--- src/rtl/pipe_stage_skid.sv ---
// Valid/ready pipeline stage with a one-entry skid buffer, so in_ready is registered-only.
// Accepting a beat that carries a halt marker latches halted, which blocks new beats until flush or rst.
module pipe_stage_skid #(
    parameter int unsigned      WIDTH     = 32,
    parameter logic [WIDTH-1:0] RESET_VAL = '0
) (
    input  logic             clk,
    input  logic             rst,
    input  logic             flush,
    input  logic             in_valid,
    input  logic [WIDTH-1:0] in_data,
    input  logic             in_halt,
    output logic             in_ready,
    output logic             out_valid,
    output logic [WIDTH-1:0] out_data,
    output logic             out_halt,
    input  logic             out_ready,
    output logic [1:0]       occupancy,
    output logic             halted
);

    localparam logic [1:0] S_EMPTY = 2'd0;
    localparam logic [1:0] S_ONE   = 2'd1;
    localparam logic [1:0] S_FULL  = 2'd2;

    logic [1:0]       state_q, state_d;
    logic [WIDTH-1:0] main_data_q, main_data_d;
    logic             main_halt_q, main_halt_d;
    logic [WIDTH-1:0] skid_data_q, skid_data_d;
    logic             skid_halt_q, skid_halt_d;
    logic             halted_q, halted_d;

    logic main_valid, skid_valid, accept, fire;

    // Validity and handshake terms come straight from the state register.
    assign main_valid = (state_q == S_ONE) || (state_q == S_FULL);
    assign skid_valid = (state_q == S_FULL);
    assign in_ready   = !skid_valid && !halted_q;
    assign out_valid  = main_valid;
    assign out_data   = main_data_q;
    assign out_halt   = main_halt_q;
    assign halted     = halted_q;
    assign occupancy  = 2'(main_valid) + 2'(skid_valid);

    assign accept = in_valid && in_ready && !flush;
    assign fire   = out_valid && out_ready && !flush;

    // State register.
    always_ff @(posedge clk) begin
        if (rst) begin
            state_q     <= S_EMPTY;
            main_data_q <= RESET_VAL;
            main_halt_q <= 1'b0;
            skid_data_q <= RESET_VAL;
            skid_halt_q <= 1'b0;
            halted_q    <= 1'b0;
        end else begin
            state_q     <= state_d;
            main_data_q <= main_data_d;
            main_halt_q <= main_halt_d;
            skid_data_q <= skid_data_d;
            skid_halt_q <= skid_halt_d;
            halted_q    <= halted_d;
        end
    end

    // Next-state and payload movement; emptied entries return to RESET_VAL.
    always_comb begin
        state_d     = state_q;
        main_data_d = main_data_q;
        main_halt_d = main_halt_q;
        skid_data_d = skid_data_q;
        skid_halt_d = skid_halt_q;
        halted_d    = halted_q;

        if (flush) begin
            state_d     = S_EMPTY;
            main_data_d = RESET_VAL;
            main_halt_d = 1'b0;
            skid_data_d = RESET_VAL;
            skid_halt_d = 1'b0;
            halted_d    = 1'b0;
        end else begin
            case (state_q)
                S_EMPTY: begin
                    if (accept) begin
                        state_d     = S_ONE;
                        main_data_d = in_data;
                        main_halt_d = in_halt;
                    end
                end
                S_ONE: begin
                    if (accept && fire) begin
                        main_data_d = in_data;
                        main_halt_d = in_halt;
                    end else if (accept) begin
                        state_d     = S_FULL;
                        skid_data_d = in_data;
                        skid_halt_d = in_halt;
                    end else if (fire) begin
                        state_d     = S_EMPTY;
                        main_data_d = RESET_VAL;
                        main_halt_d = 1'b0;
                    end
                end
                S_FULL: begin
                    if (fire) begin
                        state_d     = S_ONE;
                        main_data_d = skid_data_q;
                        main_halt_d = skid_halt_q;
                        skid_data_d = RESET_VAL;
                        skid_halt_d = 1'b0;
                    end
                end
                default: begin
                    state_d     = S_EMPTY;
                    main_data_d = RESET_VAL;
                    main_halt_d = 1'b0;
                    skid_data_d = RESET_VAL;
                    skid_halt_d = 1'b0;
                end
            endcase

            if (accept && in_halt) begin
                halted_d = 1'b1;
            end
        end
    end

endmodule

--- config.mk ---
export PLATFORM = ihp-sg13g2
export DESIGN_NAME = pipe_stage_skid
export DESIGN_NICKNAME = d
export VERILOG_FILES = /design/src/rtl/pipe_stage_skid.sv
export SDC_FILE = /design/constraint.sdc
export NUM_CORES = 1
export LEC_CHECK = 0
export ABC_AREA = 1
export BUFFER_PORTS_ARGS = -buffer_cell sg13g2_buf_2
export CORE_MARGIN = 24
export CORE_UTILIZATION = 51
export CTS_CLUSTER_SIZE = 5
export DETAILED_ROUTE_END_ITERATION = 6
export GPL_ROUTABILITY_DRIVEN = 0
export GPL_TIMING_DRIVEN = 0
export PLACE_DENSITY_LB_ADDON = 0.1
export SLEW_MARGIN = 25
export SYNTH_ARGS = -nofsm -noshare
export SYNTH_HDL_FRONTEND = slang
export SYNTH_SLANG_ARGS = --single-unit
--- constraint.sdc ---
create_clock -name clk -period 1.11 [get_ports clk]
set_input_delay 0.111 -clock clk [delete_from_list [all_inputs] [get_ports clk]]
set_output_delay 0.111 -clock clk [all_outputs]
set_load 0.05 [all_outputs]
[Word-level counts from Yosys, hierarchy flattened]
Cells that the tools add are included.
Word-level totals
  flip-flop bits (word level): 69
  latch bits: 0
  logic and storage cells: 55
  bits of input ports: 38
  output and inout bits: 38
  memories kept: 0
  bits in read-only memories: 0
  bits in writable memories: 0
Operators by class
  divide/modulo/power cells: 0
  order comparisons: 0
  bitwise operators: 1
  add/subtract/negate cells: 1
  shifts and indexed selects: 0
  muxes and demuxes: 22
  $mul: 0
  eq/ne operators: 9
  reductions and logical operators: 16
Operators with widths (count)
  32-bit 2-to-1 mux: 6
  32-bit one-hot mux with 3 select lines: 2
  4-bit AND reduction: 3
  2-bit 2-to-1 mux: 5
  1-bit logical AND: 7
  1-bit 2-to-1 mux: 6
  2-bit inequality test, second input constant: 3
  3-bit by 2-bit inequality test with 1-bit output, second input constant: 2
  1-bit one-hot mux with 3 select lines: 2
  2-bit one-hot mux with 3 select lines: 1
  1-bit logical NOT: 3
  3-bit inequality test, second input constant: 1
  1-bit by 1-bit adder with 2-bit output: 1
  2-bit by 1-bit == test with 1-bit output, second input constant: 1
  2-bit == test, second input constant: 1
  2-bit logical NOT: 1
  2-bit by 1-bit inequality test with 1-bit output, second input constant: 1
  2-bit OR reduction: 1
  1-bit logical OR: 1
  1-bit inverter: 1

[Logic depth before layout (Yosys ltp)]
Gate-level depths: netlist of the first run.
  word-level depth: 8
  mapped depth: 11
  gate-level depth less buffers: 9

[Least setup slack after synthesis of the first run]
Ideal clock, no wire load.
  path type: reg-to-reg
  from: register state_q[1]
  to: register main_data_q[10] (netlist: out_data[10])
  setup slack: -265 ps
  data arrival time: 1254 ps
  stages on the path, launching flop included: 10
  data required time: 989 ps
  setup time: 121 ps
  buffers on the path: 2
  clock period less this slack: 1375 ps
  cells stage by stage: dfrbpq_1 -> xor2_1 -> nand2_1 -> nor2_1 -> nor2b_1 -> buf_2 -> buf_2 -> o21ai_1 -> nor2_1 -> nor2_1
On the way
  elaborated cells on any way between the ends: 18
  classes of those cells: eq/ne: 6; mux: 2; reduce/logical: 10
RTL lines
  start: declaration: line 26  | logic [1:0] state_q, state_d;
  start signal: assignment: line 58  | state_q <= state_d;
  2-bit by 1-bit == test with 1-bit output or 2-bit == test (tied branches): line 36  | assign main_valid = (state_q == S_ONE) || (state_q == S_FULL);
  1-bit logical OR (*): line 36
  via out_valid: line 14  | output logic out_valid,
  1-bit logical AND (*) (2 in a row): line 46  | assign fire = out_valid && out_ready && !flush;
  1-bit logical AND: line 93  | if (accept && fire) begin
  3-bit by 2-bit inequality test with 1-bit output (no line) or 32-bit 2-to-1 mux (tied branches)
  4-bit AND reduction (no line) or 32-bit one-hot mux with 3 select lines (tied branches)
  end signal: assignment: line 59  | main_data_q <= main_data_d;
  end: declaration: line 27  | logic [WIDTH-1:0] main_data_q, main_data_d;
Mark *: on every way through the listed nets, which the timed path passes. The rest lies on a longest branch.
A chain may end at the register's enable or synchronous reset.

[Final worst setup path of the first run]
  from: register state_q[0]
  to: register main_data_q[21] (netlist: out_data[21])
On the way
  longest elaborated chain between the ends: 8
  elaborated cells on any way between the ends: 18
  classes of those cells: eq/ne: 6; mux: 2; reduce/logical: 10
Ends and longest elaborated chain
  2-bit == test: line 36, 37, 84
  1-bit logical NOT: line 38  | assign in_ready = !skid_valid && !halted_q;
  1-bit logical AND: line 38
  1-bit logical AND (2 in a row): line 45  | assign accept = in_valid && in_ready && !flush;
  1-bit logical AND: line 93
  3-bit by 2-bit inequality test with 1-bit output (no line) or 32-bit 2-to-1 mux (tied branches)
  4-bit AND reduction (no line) or 32-bit one-hot mux with 3 select lines (tied branches)
Parallel ways exist; a longest one is shown, timed or not.

==> qor.yml, run 1 <==
track_usage_pct: 9.68
wl_um: 23700
rsz0062_at_grt: "yes"
vdd_drop_max_v: 0.00606
routed-wl-metal4_um: 2680
cp_max_fo: 8
slew_headroom_pct: 89.7
taps: 0
firstDrtPassIters: 7
wire_per_inst_um: 29.8
finalClockSkew_ns: 0.00557
crit_buf_inv: 7
holdPathStages: 4
design.core.area_um2: 13500
slowest_stage: "dfrbpq_2"
htree_levels: 4
max_cap_violations: 0
worstHoldStart: "in_data[16]"
leakage_nw: 262
worst-r2r-cell-count: 13
ant_nets: 0
start_util_pct: 53.8
slew_viol_final: 0
path_clk_slew_ns: 0.04
cts_tree: "done"
grt_max_degree: 17
ys_ff_latch: 69
wl_metal2_um: 11800
synth_area_leader_cell: "dfrbpq_1"
synthTopCellsByArea: "dfrbpq_1 47%, nand2_1 15%, nor2_1 9.4%"
grt_pass1_vias: 4320
io_pins: 76
chipHeight_um: 167
layout_setup_ws_ns: -0.212
route.detailed.drc: 0
synth.top_cells.by_count: "146 x nand2_1, 94 x nor2_1, 69 x dfrbpq_1"
timing.rr.end: "out_data[21]$_SDFFE_PP0P_"
cp-start-kind: "flop"
synthMostInstantiatedCell: "nand2_1"
path_delay_family: "buffers and inverters"
cp_cell_sequence: "inv_2 > nand2_2 > buf_1 > nor2_2 > buf_1 > a21oi_2 > nand2b_2 > buf_8 > buf_16 > buf_8 > buf_8 > nor2_1 > nor2_1"
fin_crit_sh_pct: 119
arrival_ns: 1.54
hold_path.class: "input pin to flop"
path_class: "flop to flop"
multi_input_area_um2: 3550
grt_first_pass_wirelength_um: 30500
antenna_found_initial: 0
layout-drive-gt1-share_pct: 35.2
yosysWarnings: 1
die_area_um2: 28000
root_buffer: "buf_4"
end_kind: "flop"
seq_area_um2: 3380
metal3WireLength_um: 9180
num_rows: 30
crit_top_cell: "buf_8"
avgSynthCellArea_um2: 13.2
min_to: "skid_data_q[16]$_SDFFE_PP0P_"
r2r_setup_slack_ns: -0.21
reg2reg_from: "state_q[0]$_SDFFE_PP0P_"
cp.required_ns: 1.33
fillers: 439
clock.fmax_mhz: 756
cts_sinks: 69
setup_viol: 70
synth.distinct_cells: 21
fin_tns_setup_ns: -9.18
num_antenna_cells: 0
drt_iter0_markers: 521
cts_made_buffers: 17
die_w_um: 167
port_buffers: 75
final_util_pct: 84.4
yosysSeqAreaShare_pct: 46.6
violations: "fanout limit, setup timing"
syn_inst: 550
status: "complete, but fails checks"
period_needed_ns: 1.32
tightest_slew_ns: 0.258
fin_nets: 818
clkLatencyLatePin_ns: 0.34
vias_per_cell: 6.05
final-hold-violation-count: 0
clk_path_buf_depth: 2
synth_area_um2: 7260
dp_hpwl_um: 13600
ys.flop_type: "dfrbpq_1"
cpPeakStageDelay_ns: 0.21
synth_top_area_share_pct: 46.6
dr_total_vias: 4801
area_growth_pct: 57.1
power.density_nw_per_um2: 586
overflow: 0
drv_fanout: 1
-- report_power, final --
part | switching, W | total, W | internal (W)
sequential | 0.0000291 | 0.00350 | 0.00347
clock | 0.000806 | 0.00196 | 0.00116
combinational | 0.000619 | 0.00122 | 0.000597
total | 0.00145 | 0.00668 | 0.00522
-- sequential cells by signal, summed over array words and instances, names as in the netlist --
name / count
halted: 1
out_data: 32
out_halt: 1
skid_data_q: 32
skid_halt_q: 1
state_q: 2
-- cell families (layout without fill, tap and decap cells) --
| group | count (synthesis) | in the layout | share of synthesized area, % |
|---|---|---|---|
| other | 1 | 69 | 0.100 |
| xor gates and xnor gates | 1 | 1 | 0.200 |
| AOI/OAI and AO/OA | 60 | 60 | 7.58 |
| DFF | 69 | 69 | 46.6 |
| and+or+nand+nor | 328 | 328 | 35.9 |
| buffers and inverters | 91 | 266 | 9.63 |
-- routing by layer --
metal   track usage (%)  part of all wire [%]  vias up
Metal3             13.8                    39      369
Metal1                -                     -     2152
Metal4            0.808                    11        6
Metal2             25.5                    50     2274
Metal5                0                 0.076        -
-- per-stage QoR --
| stage | hold slack (ns) | instances | setup slack (ns) | power [W] | instance area, µm² |
|---|---|---|---|---|---|
| after floorplan | 0.218 | 618 | -0.217 | 0.00402 | 7860 |
| after global placement | 0.275 | 693 | -0.124 | 0.00420 | 8540 |
| after detailed placement | 0.280 | 730 | -0.574 | 0.00426 | 8810 |
| after CTS | 0.0371 | 778 | -0.114 | 0.00639 | 10500 |
| after global routing | 0.0371 | 793 | -0.292 | 0.00686 | 11400 |
| final | 0.0502 | 793 | -0.212 | 0.00668 | 11400 |
-- tightest hold or removal path, stage by stage --
cell and delay, ns:
buf_2 0.06, nand2_1 0.04, nand3_1 0.07, nor2b_1 0.08
-- cell type report --
| cell class | count | area share, % |
|---|---|---|
| Clock buffer | 21 | 3.69 |
| Tie cell | 69 | 4.39 |
| Clock inverter | 11 | 0.525 |
| Inverter | 54 | 2.72 |
| Timing Repair Buffer | 145 | 20.8 |
| Sequential cell | 69 | 29.7 |
| Multi-Input combinational cell | 389 | 31.1 |
| Buffer | 35 | 7.02 |
-- worst max-delay path by stage --
stage | from | endpoint | slack (ns) | depth (start not counted)
after detailed placement | state_q[0]$_SDFFE_PP0P_ | out_data[8]$_SDFFE_PP0P_ | -0.57 | 12
after global routing | state_q[1]$_SDFFE_PP0P_ | out_data[26]$_SDFFE_PP0P_ | -0.29 | 11
final | state_q[0]$_SDFFE_PP0P_ | out_data[21]$_SDFFE_PP0P_ | -0.21 | 13
after CTS | state_q[0]$_SDFFE_PP0P_ | skid_data_q[13]$_SDFFE_PP0P_ | -0.11 | 12
after floorplan | state_q[0]$_SDFFE_PP0P_ | out_data[10]$_SDFFE_PP0P_ | -0.22 | 9
after global placement | out_ready | state_q[1]$_SDFFE_PP0P_ | -0.12 | 8
-- layout by cell type, fill, tap and decap left out --
| cell | netlist | routed |
|---|---|---|
| nor3_2 | 0 | 1 |
| buf_4 | 9 | 8 |
| nand2b_2 | 11 | 11 |
| inv_1 | 53 | 62 |
| tiehi | 1 | 69 |
| buf_16 | 0 | 30 |
| nand4_1 | 1 | 1 |
| nand2_1 | 146 | 114 |
| dfrbpq_2 | 0 | 2 |
| dlygate4sd3_1 | 0 | 1 |
| nor2b_1 | 13 | 12 |
| nor2_2 | 0 | 42 |
| inv_2 | 1 | 2 |
| a21oi_2 | 1 | 19 |
| nor2_1 | 94 | 52 |
| xor2_1 | 1 | 1 |
| inv_8 | 0 | 1 |
| nor2b_2 | 0 | 1 |
| o21ai_1 | 33 | 33 |
| nand3_1 | 37 | 37 |
| buf_1 | 14 | 34 |
| dfrbpq_1 | 69 | 67 |
| a21oi_1 | 26 | 8 |
| buf_2 | 11 | 80 |
| buf_8 | 3 | 48 |
| nand2_2 | 2 | 34 |
| nand2b_1 | 23 | 23 |
-- what timing repair did --
item	in CTS	in global routing
hold endpoints to repair	1	0
gates resized for setup	155	97
setup buffers	17	16
endpoints found under the setup margin	70	71
cloned	0	0
hold buffers	1	0
pin swaps	27	60
Power figures use the tool's default switching activity.
==> inputs of run 2 (changes only) <==
Settings changed: PLACE_DENSITY set to 0.78, PLACE_DENSITY_LB_ADDON 0.1 to unset.
==> run 2 against run 1 <==
  * Sequential power about the same
  * Clock power about the same
  * Setup slack got worse by 0.034 ns
  * The flow still finishes with violations (fanout limit, setup timing)
  * Critical path depth decreased by 2
  * Sequential cell count unchanged
  * Combinational power about the same
  * Critical path type unchanged
==> qor.yml, run 2 (synthesized netlist as in run 1, its figures left out) <==
overflow: 0  # unchanged
port_buffers: 75  # unchanged
taps: 0  # unchanged
arrival_ns: 1.56  # was 1.54 ns
fin_nets: 826  # was 818
reg2reg_from: "state_q[0]$_SDFFE_PP0P_"  # unchanged
period_needed_ns: 1.36  # was 1.32 ns
start_util_pct: 53.8  # unchanged
cp-start-kind: "flop"  # unchanged
final_util_pct: 83.8  # was 84.4%
drt_iter0_markers: 578  # was 521
crit_buf_inv: 3  # was 7
route.detailed.drc: 0  # unchanged
end_kind: "flop"  # unchanged
cp_max_fo: 8  # unchanged
fin_area_um2: 11300  # was 11400 µm²
max_cap_violations: 0  # unchanged
layout_setup_ws_ns: -0.247  # was -0.212 ns
num_antenna_cells: 0  # unchanged
layout-drive-gt1-share_pct: 35.8  # was 35.2%
slew_viol_final: 0  # unchanged
cpPeakStageDelay_ns: 0.20  # was 0.21 ns
power.density_nw_per_um2: 589  # was 586 nW/µm²
power.total_w: 0.00666  # was 0.00668 W
wire_per_inst_um: 29.9  # was 29.8 µm
io_pins: 76  # unchanged
slew_headroom_pct: 89.3  # was 89.7%
rsz0062_at_grt: "yes"  # unchanged
cp_cell_sequence: "xor2_1 > nand2_1 > nor2_2 > nor2b_1 > buf_4 > nand3_1 > buf_8 > buf_16 > nand2_2 > nand2_2 > nor2b_1"  # was inv_2 > nand2_2 > buf_1 > nor2_2 > buf_1 > a21oi_2 > nand2b_2 > buf_8 > buf_16 > buf_8 > buf_8 > nor2_1 > nor2_1
grt_first_pass_wirelength_um: 31600  # was 30500 µm
design.core.area_um2: 13500  # unchanged
status: "complete, but fails checks"  # unchanged
leakage_nw: 267  # was 262 nW
placed_cell_area_um2: 8810  # unchanged
wl_um: 23900  # was 23700 µm
worstHoldStart: "in_data[16]"  # unchanged
grt_pass1_vias: 4423  # was 4320
path_class: "flop to flop"  # unchanged
die_area_um2: 28000  # unchanged
violations: "fanout limit, setup timing"  # unchanged
setup_viol: 70  # unchanged
tightest_slew_ns: 0.267  # was 0.258 ns
track_usage_pct: 10.1  # was 9.68%
chipHeight_um: 167  # unchanged
root_buffer: "buf_4"  # unchanged
fin_crit_sh_pct: 122  # was 119%
ant_nets: 0  # unchanged
clkLatencyLatePin_ns: 0.35  # was 0.34 ns
layout_common_cells: "107 x nand2_1, 85 x buf_2, 69 x tiehi"  # was 114 x nand2_1, 80 x buf_2, 69 x tiehi
crit_start: "state_q[0]$_SDFFE_PP0P_"  # unchanged
num_rows: 30  # unchanged
area_growth_pct: 55.9  # was 57.1%
finalClockSkew_ns: 0.00942  # was 0.00557 ns
final_common_cell: "nand2_1"  # unchanged
hold_path.class: "input pin to flop"  # unchanged
vias_per_cell: 6.08  # was 6.05
grt_max_degree: 17  # unchanged
cts_sinks: 69  # unchanged
clock.fmax_mhz: 737  # was 756 MHz
htree_levels: 4  # unchanged
cts_made_buffers: 17  # unchanged
slowest_stage: "dfrbpq_2"  # unchanged
clk_path_buf_depth: 2  # unchanged
cp.required_ns: 1.31  # was 1.33 ns
dr_total_vias: 4869  # was 4801
die_w_um: 167  # unchanged
dp_hpwl_um: 13900  # was 13600 µm
path_clk_slew_ns: 0.04  # about the same
drv_fanout: 1  # unchanged
final-hold-violation-count: 0  # unchanged
firstDrtPassIters: 4  # was 7
vdd_drop_max_v: 0.00891  # was 0.00606 V
antenna_found_initial: 0  # unchanged
cts_tree: "done"  # unchanged
path_delay_family: "simple AND/OR/NAND/NOR gates"  # was buffers and inverters
-- run 2: changes by cell type in the layout (fill, tap and decap cells not counted), moves of 2 or more --
cell and delta:
nor2_1 -8, a21oi_1 +7, a21oi_2 -7, buf_16 -4, buf_2 +5, buf_1 +9
nand2_2 +7, nand2_1 -7, buf_4 -2, nor2_2 +8
-- run 2: worst register-to-register path: stages (launching register included) --
cell      delay [ns]
dfrbpq_2        0.20
xor2_1          0.12
nand2_1         0.06
nor2_2          0.05
nor2b_1         0.08
buf_4           0.13
nand3_1         0.17
buf_8           0.14
buf_16          0.08
nand2_2         0.03
nand2_2         0.05
nor2b_1         0.11
-- run 2: path summary, 6_finish.rpt --
check	slack [ns]	endpoint	cells past startpoint
min	0.04	skid_data_q[16]$_SDFFE_PP0P_	4
min reg2reg	0.29	skid_data_q[4]$_SDFFE_PP0P_	2
max	-0.25	skid_data_q[13]$_SDFFE_PP0P_	11
max reg2reg	-0.25	skid_data_q[13]$_SDFFE_PP0P_	11
-- run 2: metal layers --
metal	global-route usage [%]	vias to the layer above	routed length, µm
Metal1	-	2164	-
Metal2	26.6	2283	11500
Metal3	14.0	410	9340
Metal4	1.24	12	3030
Metal5	0	-	65
-- run 2: where the power goes --
| part | total [W] | internal [W] | switching (W) |
|---|---|---|---|
| logic | 0.00119 | 0.000570 | 0.000620 |
| registers | 0.00350 | 0.00347 | 0.0000294 |
| clock network | 0.00197 | 0.00116 | 0.000814 |
| total | 0.00666 | 0.00520 | 0.00146 |
-- run 2: cell type report --
type	instances	area [µm²]
buffer	36	735
clock buffer	21	421
clock inverter	11	59.9
fill	430	2190
inverter	54	303
multi-input combinational	389	3570
sequential	69	3380
tie	69	501
timing repair buffer	152	2340
-- run 2: what timing repair did --
item | in CTS | in global routing
endpoints found under the setup margin | 70 | 71
resized for setup | 166 | 85
setup buffers | 35 | 9
pin swaps | 30 | 42
hold buffers | 1 | 0
hold endpoints to repair | 1 | 0
-- run 2: metrics by stage --
step,worst slack [ns],std cells,TNS [ns],hold WS (ns)
4_1_cts,-0.107,797,-4.17,0.0320
3_5_place_dp,-0.608,730,-29.31,0.277
2_1_floorplan,-0.217,618,-13.31,0.218
3_3_place_gp,-0.121,693,-4.93,0.275
6_report,-0.247,801,-9.58,0.0416
5_1_grt,-0.298,801,-14.73,0.0300
